File: src/rtl/pmt_frame_sched.sv
// PMT scan-cache frame scheduler: owns the scan window and drains four source FIFOs
// as atomic 4-word frames into one tagged 64-bit stream.
`timescale 1ns / 1ps

module pmt_frame_sched #(
  parameter int unsigned DATA_WID = 64,
  parameter int unsigned FCNT_WID = 32
) (
  input  logic                  clk_i,
  input  logic                  rst_i,
  input  logic                  pmt_start_en_i,
  input  logic                  pmt_end_en_i,
  input  logic [3:0]            src_empty_i,
  input  logic [3:0]            src_full_i,
  input  logic [4*DATA_WID-1:0] src_dout_i,
  output logic [3:0]            src_rd_o,
  input  logic                  dn_afull_i,
  output logic                  scan_en_o,
  output logic                  out_vld_o,
  output logic [DATA_WID-1:0]   out_data_o,
  output logic [FCNT_WID-1:0]   frame_cnt_o,
  output logic                  ovf_err_o,
  output logic                  align_err_o,
  output logic                  done_o
);

  typedef enum logic [2:0] {
    StIdle,
    StWait,
    StRead,
    StDrainWait,
    StDone
  } state_e;

  state_e                state_q, state_d;
  logic [1:0]            slot_q, slot_d;
  logic                  start_lvl_q, end_lvl_q;
  logic                  end_pend_q, end_pend_d;
  logic                  scan_en_q, scan_en_d;
  logic [FCNT_WID-1:0]   frame_cnt_q, frame_cnt_d;
  logic                  ovf_q, ovf_d;
  logic                  align_q, align_d;
  logic                  done_q, done_d;
  logic [3:0]            wait_cnt_q, wait_cnt_d;
  logic [3:0]            src_rd;

  logic                  rd_vld_q;
  logic [1:0]            rd_slot_q;
  logic                  out_vld_q;
  logic [DATA_WID-1:0]   out_data_q;
  logic [DATA_WID-1:0]   sel_word;
  logic [2:0]            unused_tag;

  logic start_rise, end_rise, frame_ok, pipe_busy;

  assign start_rise = pmt_start_en_i & ~start_lvl_q;
  assign end_rise   = pmt_end_en_i & ~end_lvl_q;
  // A frame may only launch when every source holds a word and downstream has headroom.
  assign frame_ok   = (src_empty_i == 4'h0) & ~dn_afull_i;
  assign pipe_busy  = rd_vld_q | out_vld_q;

  always_comb begin
    state_d     = state_q;
    slot_d      = slot_q;
    end_pend_d  = end_pend_q;
    scan_en_d   = scan_en_q;
    frame_cnt_d = frame_cnt_q;
    ovf_d       = ovf_q;
    align_d     = align_q;
    done_d      = 1'b0;
    wait_cnt_d  = wait_cnt_q;
    src_rd      = 4'h0;

    if ((state_q != StIdle) && (src_full_i != 4'h0)) begin
      ovf_d = 1'b1;
    end

    unique case (state_q)
      StIdle: begin
        if (start_rise) begin
          state_d     = StWait;
          scan_en_d   = 1'b1;
          frame_cnt_d = '0;
          ovf_d       = 1'b0;
          align_d     = 1'b0;
          end_pend_d  = 1'b0;
        end
      end
      StWait: begin
        if (end_rise) begin
          scan_en_d  = 1'b0;
          end_pend_d = 1'b1;
          wait_cnt_d = 4'd0;
          state_d    = StDrainWait;
        end else if (frame_ok) begin
          slot_d  = 2'd0;
          state_d = StRead;
        end
      end
      StRead: begin
        src_rd = 4'b0001 << slot_q;
        slot_d = slot_q + 2'd1;
        if (end_rise) begin
          end_pend_d = 1'b1;
          scan_en_d  = 1'b0;
        end
        if (slot_q == 2'd3) begin
          frame_cnt_d = frame_cnt_q + FCNT_WID'(1);
          wait_cnt_d  = 4'd0;
          state_d     = (end_pend_q | end_rise) ? StDrainWait : StWait;
        end
      end
      StDrainWait: begin
        if (frame_ok) begin
          slot_d  = 2'd0;
          state_d = StRead;
        end else if (src_empty_i == 4'hF) begin
          state_d = StDone;
        end else if (src_empty_i != 4'h0) begin
          // Partial frame: give late source writes a bounded chance to land.
          if (wait_cnt_q == 4'd15) begin
            state_d = StDone;
          end else begin
            wait_cnt_d = wait_cnt_q + 4'd1;
          end
        end
      end
      StDone: begin
        if (!pipe_busy) begin
          align_d    = align_q | (src_empty_i != 4'hF);
          done_d     = 1'b1;
          end_pend_d = 1'b0;
          state_d    = StIdle;
        end
      end
      default: state_d = StIdle;
    endcase
  end

  always_ff @(posedge clk_i) begin
    if (rst_i) begin
      state_q     <= StIdle;
      slot_q      <= 2'd0;
      start_lvl_q <= 1'b0;
      end_lvl_q   <= 1'b0;
      end_pend_q  <= 1'b0;
      scan_en_q   <= 1'b0;
      frame_cnt_q <= '0;
      ovf_q       <= 1'b0;
      align_q     <= 1'b0;
      done_q      <= 1'b0;
      wait_cnt_q  <= 4'd0;
    end else begin
      state_q     <= state_d;
      slot_q      <= slot_d;
      start_lvl_q <= pmt_start_en_i;
      end_lvl_q   <= pmt_end_en_i;
      end_pend_q  <= end_pend_d;
      scan_en_q   <= scan_en_d;
      frame_cnt_q <= frame_cnt_d;
      ovf_q       <= ovf_d;
      align_q     <= align_d;
      done_q      <= done_d;
      wait_cnt_q  <= wait_cnt_d;
    end
  end

  always_comb begin
    sel_word = src_dout_i[DATA_WID-1:0];
    unique case (rd_slot_q)
      2'd0: sel_word = src_dout_i[0*DATA_WID +: DATA_WID];
      2'd1: sel_word = src_dout_i[1*DATA_WID +: DATA_WID];
      2'd2: sel_word = src_dout_i[2*DATA_WID +: DATA_WID];
      2'd3: sel_word = src_dout_i[3*DATA_WID +: DATA_WID];
      default: sel_word = src_dout_i[DATA_WID-1:0];
    endcase
  end

  // Source tag bits are replaced by the valid flag and slot number.
  assign unused_tag = sel_word[DATA_WID-1:DATA_WID-3];

  always_ff @(posedge clk_i) begin
    if (rst_i) begin
      rd_vld_q   <= 1'b0;
      rd_slot_q  <= 2'd0;
      out_vld_q  <= 1'b0;
      out_data_q <= '0;
    end else begin
      rd_vld_q  <= (src_rd != 4'h0);
      rd_slot_q <= slot_q;
      out_vld_q <= rd_vld_q;
      if (rd_vld_q) begin
        out_data_q <= {1'b1, rd_slot_q, sel_word[DATA_WID-4:0]};
      end
    end
  end

  assign src_rd_o    = src_rd;
  assign scan_en_o   = scan_en_q;
  assign out_vld_o   = out_vld_q;
  assign out_data_o  = out_data_q;
  assign frame_cnt_o = frame_cnt_q;
  assign ovf_err_o   = ovf_q;
  assign align_err_o = align_q;
  assign done_o      = done_q;

endmodule

File: config.mk
export PLATFORM = asap7
export DESIGN_NAME = pmt_frame_sched
export DESIGN_NICKNAME = d
export VERILOG_FILES = /design/src/rtl/pmt_frame_sched.sv
export SDC_FILE = /design/constraint.sdc
export NUM_CORES = 1
export LEC_CHECK = 0
export BUFFER_PORTS_ARGS = -buffer_cell BUFx3_ASAP7_75t_R
export CORE_MARGIN = 0.75
export CORE_UTILIZATION = 45
export CORNER = TC
export DETAILED_ROUTE_END_ITERATION = 8
export GPL_TIMING_DRIVEN = 0
export PLACE_DENSITY_LB_ADDON = 0.25
export RECOVER_POWER = 50
export SYNTH_ARGS = -nofsm -noshare
export SYNTH_HDL_FRONTEND = slang
export SYNTH_SLANG_ARGS = --single-unit
File: constraint.sdc
# times in ps, capacitances in fF
create_clock -name clk_i -period 260 [get_ports clk_i]
set_input_delay 52 -clock clk_i [delete_from_list [all_inputs] [get_ports clk_i]]
set_output_delay 52 -clock clk_i [all_outputs]
set_load 10 [all_outputs]
==> impl_metrics.toml, run 1 <==
[status]
status = "finished with violations"
violations = "setup timing"

[logic_synthesis]
yosys.area_share.simple = 0.259
postSynthCellCount = 850
synth-seq-cells = 116
synth_compound_area_frac = 0.304
synth_most_common_cell = "DFFHQNx1"
synthTopCellsByCount = "116 x DFFHQNx1, 115 x INVx1, 85 x AND2x2"
synth-xor-area-share = 0.0159
synth_comb_area_leader = "compound AO/OA/AOI/OAI gates"
asyncSetResetFlopFracSynth = 0
syn_nets = 1119
netlist.top_cell.by_area = "DFFHQNx1"
netlist_area_um2 = 105
synth.distinct_cells = 40
yosys-top-cells-area = "DFFHQNx1 32%, AO222x2 10%, OA211x2 7.6%"
synth_ff_type = "DFFHQNx1"
yosysSeqAreaShare = 0.323
ys_warn_count = 1
synthAdderAreaFrac = 0
synth_top_cell_area_share = 0.323
syn_avg_cell_area_um2 = 0.123

[worst_setup_path]
crit_type = "register to output port"
critPathSlowestCell = "DFFHQNx1"
cp_max_fo = 4
crit_path_end_kind = "output port"
cp_data_required_time_ps = 208
slowest_delay_ps = 57
cp_cell_sequence = "BUFx6f -> AND2x4 -> AND2x4 -> NAND2x2 -> NOR2x2 -> BUFx6f"
startpoint_type = "register"
crit_arrival_ps = 262

[place]
portBuffers = 361
post-dp-hpwl_um = 2510
gp_congestion = 0.597

[routing]
vias = 10100
drtIter0Drc = 242
wl_m3_um = 1430
wl_per_cell_um = 2.32
routed_via_density = 7.14
detail-route-antenna-nets = 0
routed_wl_um = 3290
drc = 0
wirelength_m2_um = 1160
first_pass_iters = 4
wl_m4_um = 471

[clocking]
numClockSinks = 116
tritoncts = "built"
cts_root_buf = "BUFx4"
clk_pin_slew_ps = 15
clk_latency_ps = 84
htree_num_levels = 4
clk_path_buf_depth = 2
numCtsBuffers = 17

[floorplanning]
core-area_um2 = 230
initial_core_util = 0.454
dieHeight_um = 16.7
die_x_um = 16.7
dieArea_um2 = 280
rows = 56
ios = 374

[timing]
tightestPinTransition_ps = 66.1
slew_violations = 0
fin_crit_ps = 314
relSlewSlack = 0.793
setup_slack_ps = -54.1
hold_viol_final = 0
finalCritPeriodShare = 1.21
whs_ps = 6.27
finClkSkew_ps = 5.94
fmax_ghz = 3.18
rsz0062_at_grt = "yes"
finalSetupViolations = 46

[global_routing]
grt_pass1_vias = 9495
grt_max_degree = 17
grt_pass1_wl_um = 4870
grtUsageTotal = 0.137
grt_overflow = 0

[power]
power.density_nw_per_um2 = 16300
p_leak_nw = 165
peakVddDrop_mv = 6.17
fin_total_pwr_w = 0.00251

[layout]
drive_gt1_frac = 0.627
syn_to_final_growth_pct = 47.5
utilization = 0.670
diodes = 0
fin_nets = 1560

[flow_run]
drv_cap = 0

[worst_hold_path]
hold_class = "input pin to register"
==> routing by layer <==
layer	vias to the layer above	GRT usage
M5	2	0.0608
M6	0	0
M7	-	0
M2	5200	0.294
M4	233	0.0751
M1	3909	-
M3	770	0.247
==> state kept, by name, indices dropped and copies added (netlist names), 2 cells and up <==
signal       flops
slot_q           2
rd_slot_q        2
out_data_o      64
wait_cnt_q       4
frame_cnt_o     32
state_q          3
==> stage by stage <==
| step | instance area, µm² | std cells | setup WS (ps) | TNS, ps |
|---|---|---|---|---|
| 2_1_floorplan | 105 | 850 | -15.7 | -191 |
| 4_1_cts | 151 | 1393 | -53.3 | -1194 |
| 3_3_place_gp | 140 | 1323 | -33.5 | -1804 |
| 6_report | 154 | 1416 | -54.1 | -1271 |
| 5_1_grt | 154 | 1416 | -62.6 | -1500 |
| 3_5_place_dp | 140 | 1323 | -36.7 | -1983 |
==> final timing paths <==
check	startpoint	to	slack, ps	depth (start not counted)
setup / recovery	state_q[2]	src_rd_o[2]	-54	6
hold / removal	pmt_end_en_i	end_lvl_q	6	3
setup reg to reg	state_q[0]	frame_cnt_o[29]	-42	7
hold reg to reg	ovf_err_o	ovf_err_o	53	1
==> cell families (layout without fill, tap and decap cells) <==
group / after synthesis / in the layout
XOR/XNOR: 10 / 10
AO/OA/AOI/OAI: 252 / 253
flip-flops: 116 / 116
AND/OR/NAND/NOR: 288 / 288
buffers and inverters: 184 / 637
==> cell usage in the layout (no fill, tap or decap), types with 25 or more instances in the layout <==
master,count
BUFx3,376
DFFHQNx1,114
INVx1,103
AND2x2,82
BUFx2,80
AO21x1,71
OA211x2,68
NAND2x1,67
AO222x2,61
NOR2x1,28
BUFx6f,25
==> worst max-delay path: cells and delay by family, from the launching register on <==
family                 cells  cell delay, ps
and+or+nand+nor            4              70
buffers and inverters      2              48
DFF                        1              57
==> final cells by class <==
| class | count | area [µm²] |
|---|---|---|
| tap | 112 | 3.27 |
| inverter | 115 | 5.31 |
| clock inverter | 5 | 0.394 |
| sequential | 116 | 33.9 |
| buffer | 68 | 5.88 |
| multi-input combinational | 551 | 62.6 |
| fill | 1249 | 75.9 |
| timing repair buffer | 422 | 38.2 |
| clock buffer | 27 | 4.86 |
==> where the power goes <==
part / internal, W / leakage, nW / switching [W]
logic: 0.000536 / 132 / 0.000634
registers: 0.000679 / 25.7 / 0.0000547
clock network: 0.000380 / 7.44 / 0.000230
==> repair_timing <==
action	4_1_cts	5_1_grt
pin swaps	26	15
setup buffers	35	23
cloned	2	0
hold buffers	2	0
resized for setup	69	47
endpoints found under the hold margin	2	0
endpoints found under the setup margin	113	87
No activity file was read; power rests on OpenSTA's default activity.
==> run 2: changes to the inputs <==
--- a/config.mk
+++ b/config.mk
@@ -10,7 +10,6 @@
 export CORE_UTILIZATION = 45
 export CORNER = TC
 export DETAILED_ROUTE_END_ITERATION = 8
-export GPL_TIMING_DRIVEN = 0
 export PLACE_DENSITY_LB_ADDON = 0.25
 export RECOVER_POWER = 50
 export SYNTH_ARGS = -nofsm -noshare
==> impl_metrics.toml, run 2 (synthesized netlist as in run 1, its figures left out) <==
[floorplanning]
dieArea_um2 = 280
core-area_um2 = 230
die_x_um = 16.7
rows = 56
ios = 374
dieHeight_um = 16.7
initial_core_util = 0.454

[global_routing]
grt_max_degree = 35
grt_overflow = 0
grt_pass1_vias = 9655
grt_pass1_wl_um = 4730
grtUsageTotal = 0.130

[routing]
routed_wl_um = 3110
first_pass_iters = 4
drc = 0
vias = 10000
drtIter0Drc = 239
wl_per_cell_um = 2.19
detail-route-antenna-nets = 0
routed_via_density = 7.04

[timing]
fmax_ghz = 3.23
slew_violations = 0
whs_ps = 8.19
hold_viol_final = 0
fin_crit_ps = 310
finalCritPeriodShare = 1.19
tightestPinTransition_ps = 196
finClkSkew_ps = 5.44
finalSetupViolations = 45
setup_slack_ps = -49.9
relSlewSlack = 0.386
rsz0062_at_grt = "yes"

[layout]
multi_input_area_um2 = 62.4
fin_nets = 1568
diodes = 0
fill_cells = 1175
drive_gt1_frac = 0.635
regArea_um2 = 33.9
mostFrequentLayoutCells = "432 x BUFx3, 112 x DFFHQNx1, 97 x INVx1"
largest_register_ffs = 64
fin_cells = 1421
syn_to_final_growth_pct = 50.7
final_common_cell = "BUFx3"
utilization = 0.685

[clocking]
cts_root_buf = "BUFx4"
htree_num_levels = 4
clk_latency_ps = 83
numCtsBuffers = 17
clk_path_buf_depth = 2
tritoncts = "built"
numClockSinks = 116
clk_pin_slew_ps = 14

[worst_setup_path]
startpoint_type = "register"
worst-r2r-cell-count = 9
cp_data_required_time_ps = 208
cpLargestDelayFamily = "simple AND/OR/NAND/NOR gates"
crit_type = "register to output port"
crit_path_end_kind = "output port"
slowest_delay_ps = 57
cp_cell_sequence = "BUFx6f -> AND2x4 -> AND2x4 -> NAND2x2 -> NOR2x2 -> BUFx6f"
crit_buf_inv = 2
path_depth = 6
critPathSlowestCell = "DFFHQNx1"
crit_arrival_ps = 258
cp_max_fo = 4

[power]
p_leak_nw = 177
power.density_nw_per_um2 = 16000
peakVddDrop_mv = 6.47

[place]
placedCellCount = 1339
portBuffers = 361
place_ws_ps = -16.6
gp_congestion = 0.586
post-dp-hpwl_um = 2370

[status]
status = "finished with violations"
violations = "setup timing"

[worst_hold_path]
whs_path_depth = 3
hold_class = "input pin to register"

[flow_run]
drv_cap = 0
run 2: changes by cell type in the layout (fill, tap and decap cells not counted), moves of 6 or more:
cell	change
INVx2	+7
BUFx6f	+32
BUFx3	+56
BUFx4f	-6
BUFx2	-73
INVx1	-6
run 2: power breakdown:
| group | internal (W) | leakage (nW) | switching [W] |
|---|---|---|---|
| combinational | 0.000560 | 144 | 0.000619 |
| sequential | 0.000681 | 25.9 | 0.0000598 |
| clock | 0.000392 | 7.43 | 0.000212 |
run 2: metal layers:
layer  wire, µm  vias up  GRT usage
M5          197        2     0.0526
M3         1390      767      0.243
M2         1060     5100      0.280
M1            -     3918          -
M6            0        0          0
M7            0        -          0
M4          460      217     0.0656
run 2: layout make-up:
class / instances / area share
Timing Repair Buffer: 499 / 0.302
Inverter: 115 / 0.0339
Tap cell: 112 / 0.0207
Sequential cell: 116 / 0.215
Clock buffer: 28 / 0.0321
Clock inverter: 1 / 0.000462
Multi-Input combinational cell: 550 / 0.396
run 2: what timing repair did:
item                                    in CTS  in global routing
pin swaps                                   23                 18
endpoints found under the setup margin      47                 86
setup buffers                               25                 27
resized for setup                           66                 51
hold buffers                                 2                  0
endpoints found under the hold margin        2                  0
run 2: through the flow:
step | cell area, µm² | setup TNS [ps] | total power (W)
final | 158 | -1175 | 0.00252
after global routing | 158 | -1470 | 0.00259
after CTS | 153 | -838 | 0.00248
after detailed placement | 143 | -219 | 0.00184
after global placement | 143 | -181 | 0.00183
after floorplan | 105 | -191 | 0.00152
run 2: worst register-to-register path: stages (launching register included):
cell and delay [ps]:
DFFHQNx1 58, BUFx6f 22, AND2x4 19, BUFx3 19, BUFx6f 16, AO31x2 35
BUFx6f 31, AND2x4 28, AND4x1 35, OA21x2 21
run 2: final timing paths:
kind	end	start	slack, ps
max reg2reg	frame_cnt_o[29]	state_q[0]	-37
min	end_lvl_q	pmt_end_en_i	8
min reg2reg	ovf_err_o	ovf_err_o	53
max	src_rd_o[2]	state_q[0]	-50
==> run 3: changes to the inputs <==
==> constraint.sdc (replaced) <==
# times in ps, capacitances in fF
create_clock -name clk_i -period 290 [get_ports clk_i]
set_input_delay 58 -clock clk_i [delete_from_list [all_inputs] [get_ports clk_i]]
set_output_delay 58 -clock clk_i [all_outputs]
set_load 10 [all_outputs]
==> impl_metrics.toml, run 3 (synthesized netlist as in run 1, its figures left out) <==
[place]
gp_congestion = 0.599
dpl_cell_area_um2 = 138
portBuffers = 361
post-dp-hpwl_um = 2250
place_ws_ps = 4.30

[floorplanning]
initial_core_util = 0.454
die_x_um = 16.7
rows = 56
dieHeight_um = 16.7
ios = 374
dieArea_um2 = 280
core-area_um2 = 230

[layout]
diodes = 0
fin_nets = 1491
syn_to_final_growth_pct = 40.3
postLayoutCellArea_um2 = 147
fill_cells = 1227
drive_gt1_frac = 0.594
mostFrequentLayoutCells = "403 x BUFx3, 112 x DFFHQNx1, 111 x INVx1"
largest_register_ffs = 64
final_common_cell = "BUFx3"

[timing]
setup_slack_ps = -13.8
whs_ps = 14.0
rsz0062_at_grt = "yes"
relSlewSlack = 0.571
tightestPinTransition_ps = 137
slew_violations = 0
fin_crit_ps = 304
finalSetupViolations = 4
finClkSkew_ps = 5.53
hold_viol_final = 0
finalCritPeriodShare = 1.05
setup_tns_ps = -44.0
fmax_ghz = 3.29

[power]
peakVddDrop_mv = 5.70
fin_total_pwr_w = 0.00221
p_leak_nw = 152
power.density_nw_per_um2 = 15100

[routing]
wl_m3_um = 1280
drtIter0Drc = 230
first_pass_iters = 4
routed_wl_um = 2940
routed_via_density = 7.21
vias = 9709
wl_m4_um = 399
wirelength_m2_um = 1060
detail-route-antenna-nets = 0
drc = 0
wl_per_cell_um = 2.18

[clocking]
clk_latency_ps = 83
clk_pin_slew_ps = 14
clk_path_buf_depth = 2
cts_root_buf = "BUFx4"
tritoncts = "built"
htree_num_levels = 4
numClockSinks = 116
numCtsBuffers = 17

[status]
violations = "setup timing"
status = "finished with violations"

[worst_setup_path]
crit_path_end_kind = "output port"
cp_data_required_time_ps = 232
crit_type = "register to output port"
cp_max_fo = 4
startpoint_type = "register"
crit_arrival_ps = 246

[global_routing]
grtUsageTotal = 0.125
grt_max_degree = 70
grt_pass1_vias = 9272
grt_overflow = 0
grt_pass1_wl_um = 4530

[worst_hold_path]
hold_class = "input pin to register"

[flow_run]
drv_cap = 0
run 3: changes by cell type in the layout (fill, tap and decap cells not counted), moves of 3 or more:
cell / change
BUFx6f: -45
AND3x1: +5
AND3x4: -7
INVx1: +14
BUFx3: -29
INVx2: -10
NAND3x1: +3
NAND3x2: -3
run 3: path summary, 6_finish.rpt:
check                       from        endpoint  slack [ps]  cells after the start
setup / recovery      state_q[2]     src_rd_o[2]         -14                      5
hold / removal      pmt_end_en_i       end_lvl_q          14                      3
setup reg to reg    rd_slot_q[1]   out_data_o[8]           2                      5
hold reg to reg   out_data_o[63]  out_data_o[63]          53                      1
run 3: final cells by class:
type | instances | area [µm²] | share of cell area
Sequential cell | 116 | 33.9 | 0.231
Timing Repair Buffer | 422 | 37.9 | 0.258
Inverter | 115 | 5.09 | 0.0347
Clock buffer | 28 | 5.28 | 0.0359
Clock inverter | 4 | 0.292 | 0.00199
Multi-Input combinational cell | 550 | 61.1 | 0.416
Tap cell | 112 | 3.27 | 0.0222
run 3: worst max-delay path: stages, from the launching register on:
cell	delay, ps
DFFHQNx1	57
AND2x4	27
AND2x4	22
NAND2x2	13
NOR2x1	16
BUFx6f	26
run 3: repair_timing:
action	4_1_cts	5_1_grt
pin swaps	1	5
endpoints found under the setup margin	5	19
hold buffers	3	0
gates resized for setup	18	8
gates cloned	0	1
hold endpoints to repair	4	0
setup buffers	7	9
run 3: where the power goes:
part / internal (W) / switching (W) / total, W
registers: 0.000610 / 0.0000517 / 0.000662
clock network: 0.000372 / 0.000204 / 0.000576
logic: 0.000444 / 0.000534 / 0.000977
run 3: per-layer routing:
| metal | part of all wire | track usage | vias up |
|---|---|---|---|
| M2 | 0.36 | 0.279 | 5031 |
| M4 | 0.14 | 0.0568 | 209 |
| M6 | 0 | 0 | 0 |
| M5 | 0.066 | 0.0543 | 2 |
| M3 | 0.44 | 0.228 | 697 |
| M1 | - | - | 3770 |
| M7 | 0 | 0 | - |
run 3: through the flow:
step                      std cells  utilization
after floorplan                 850            -
after global placement         1296        0.601
after detailed placement       1296        0.601
after CTS                      1338        0.633
after global routing           1347        0.638
final                          1347        0.638
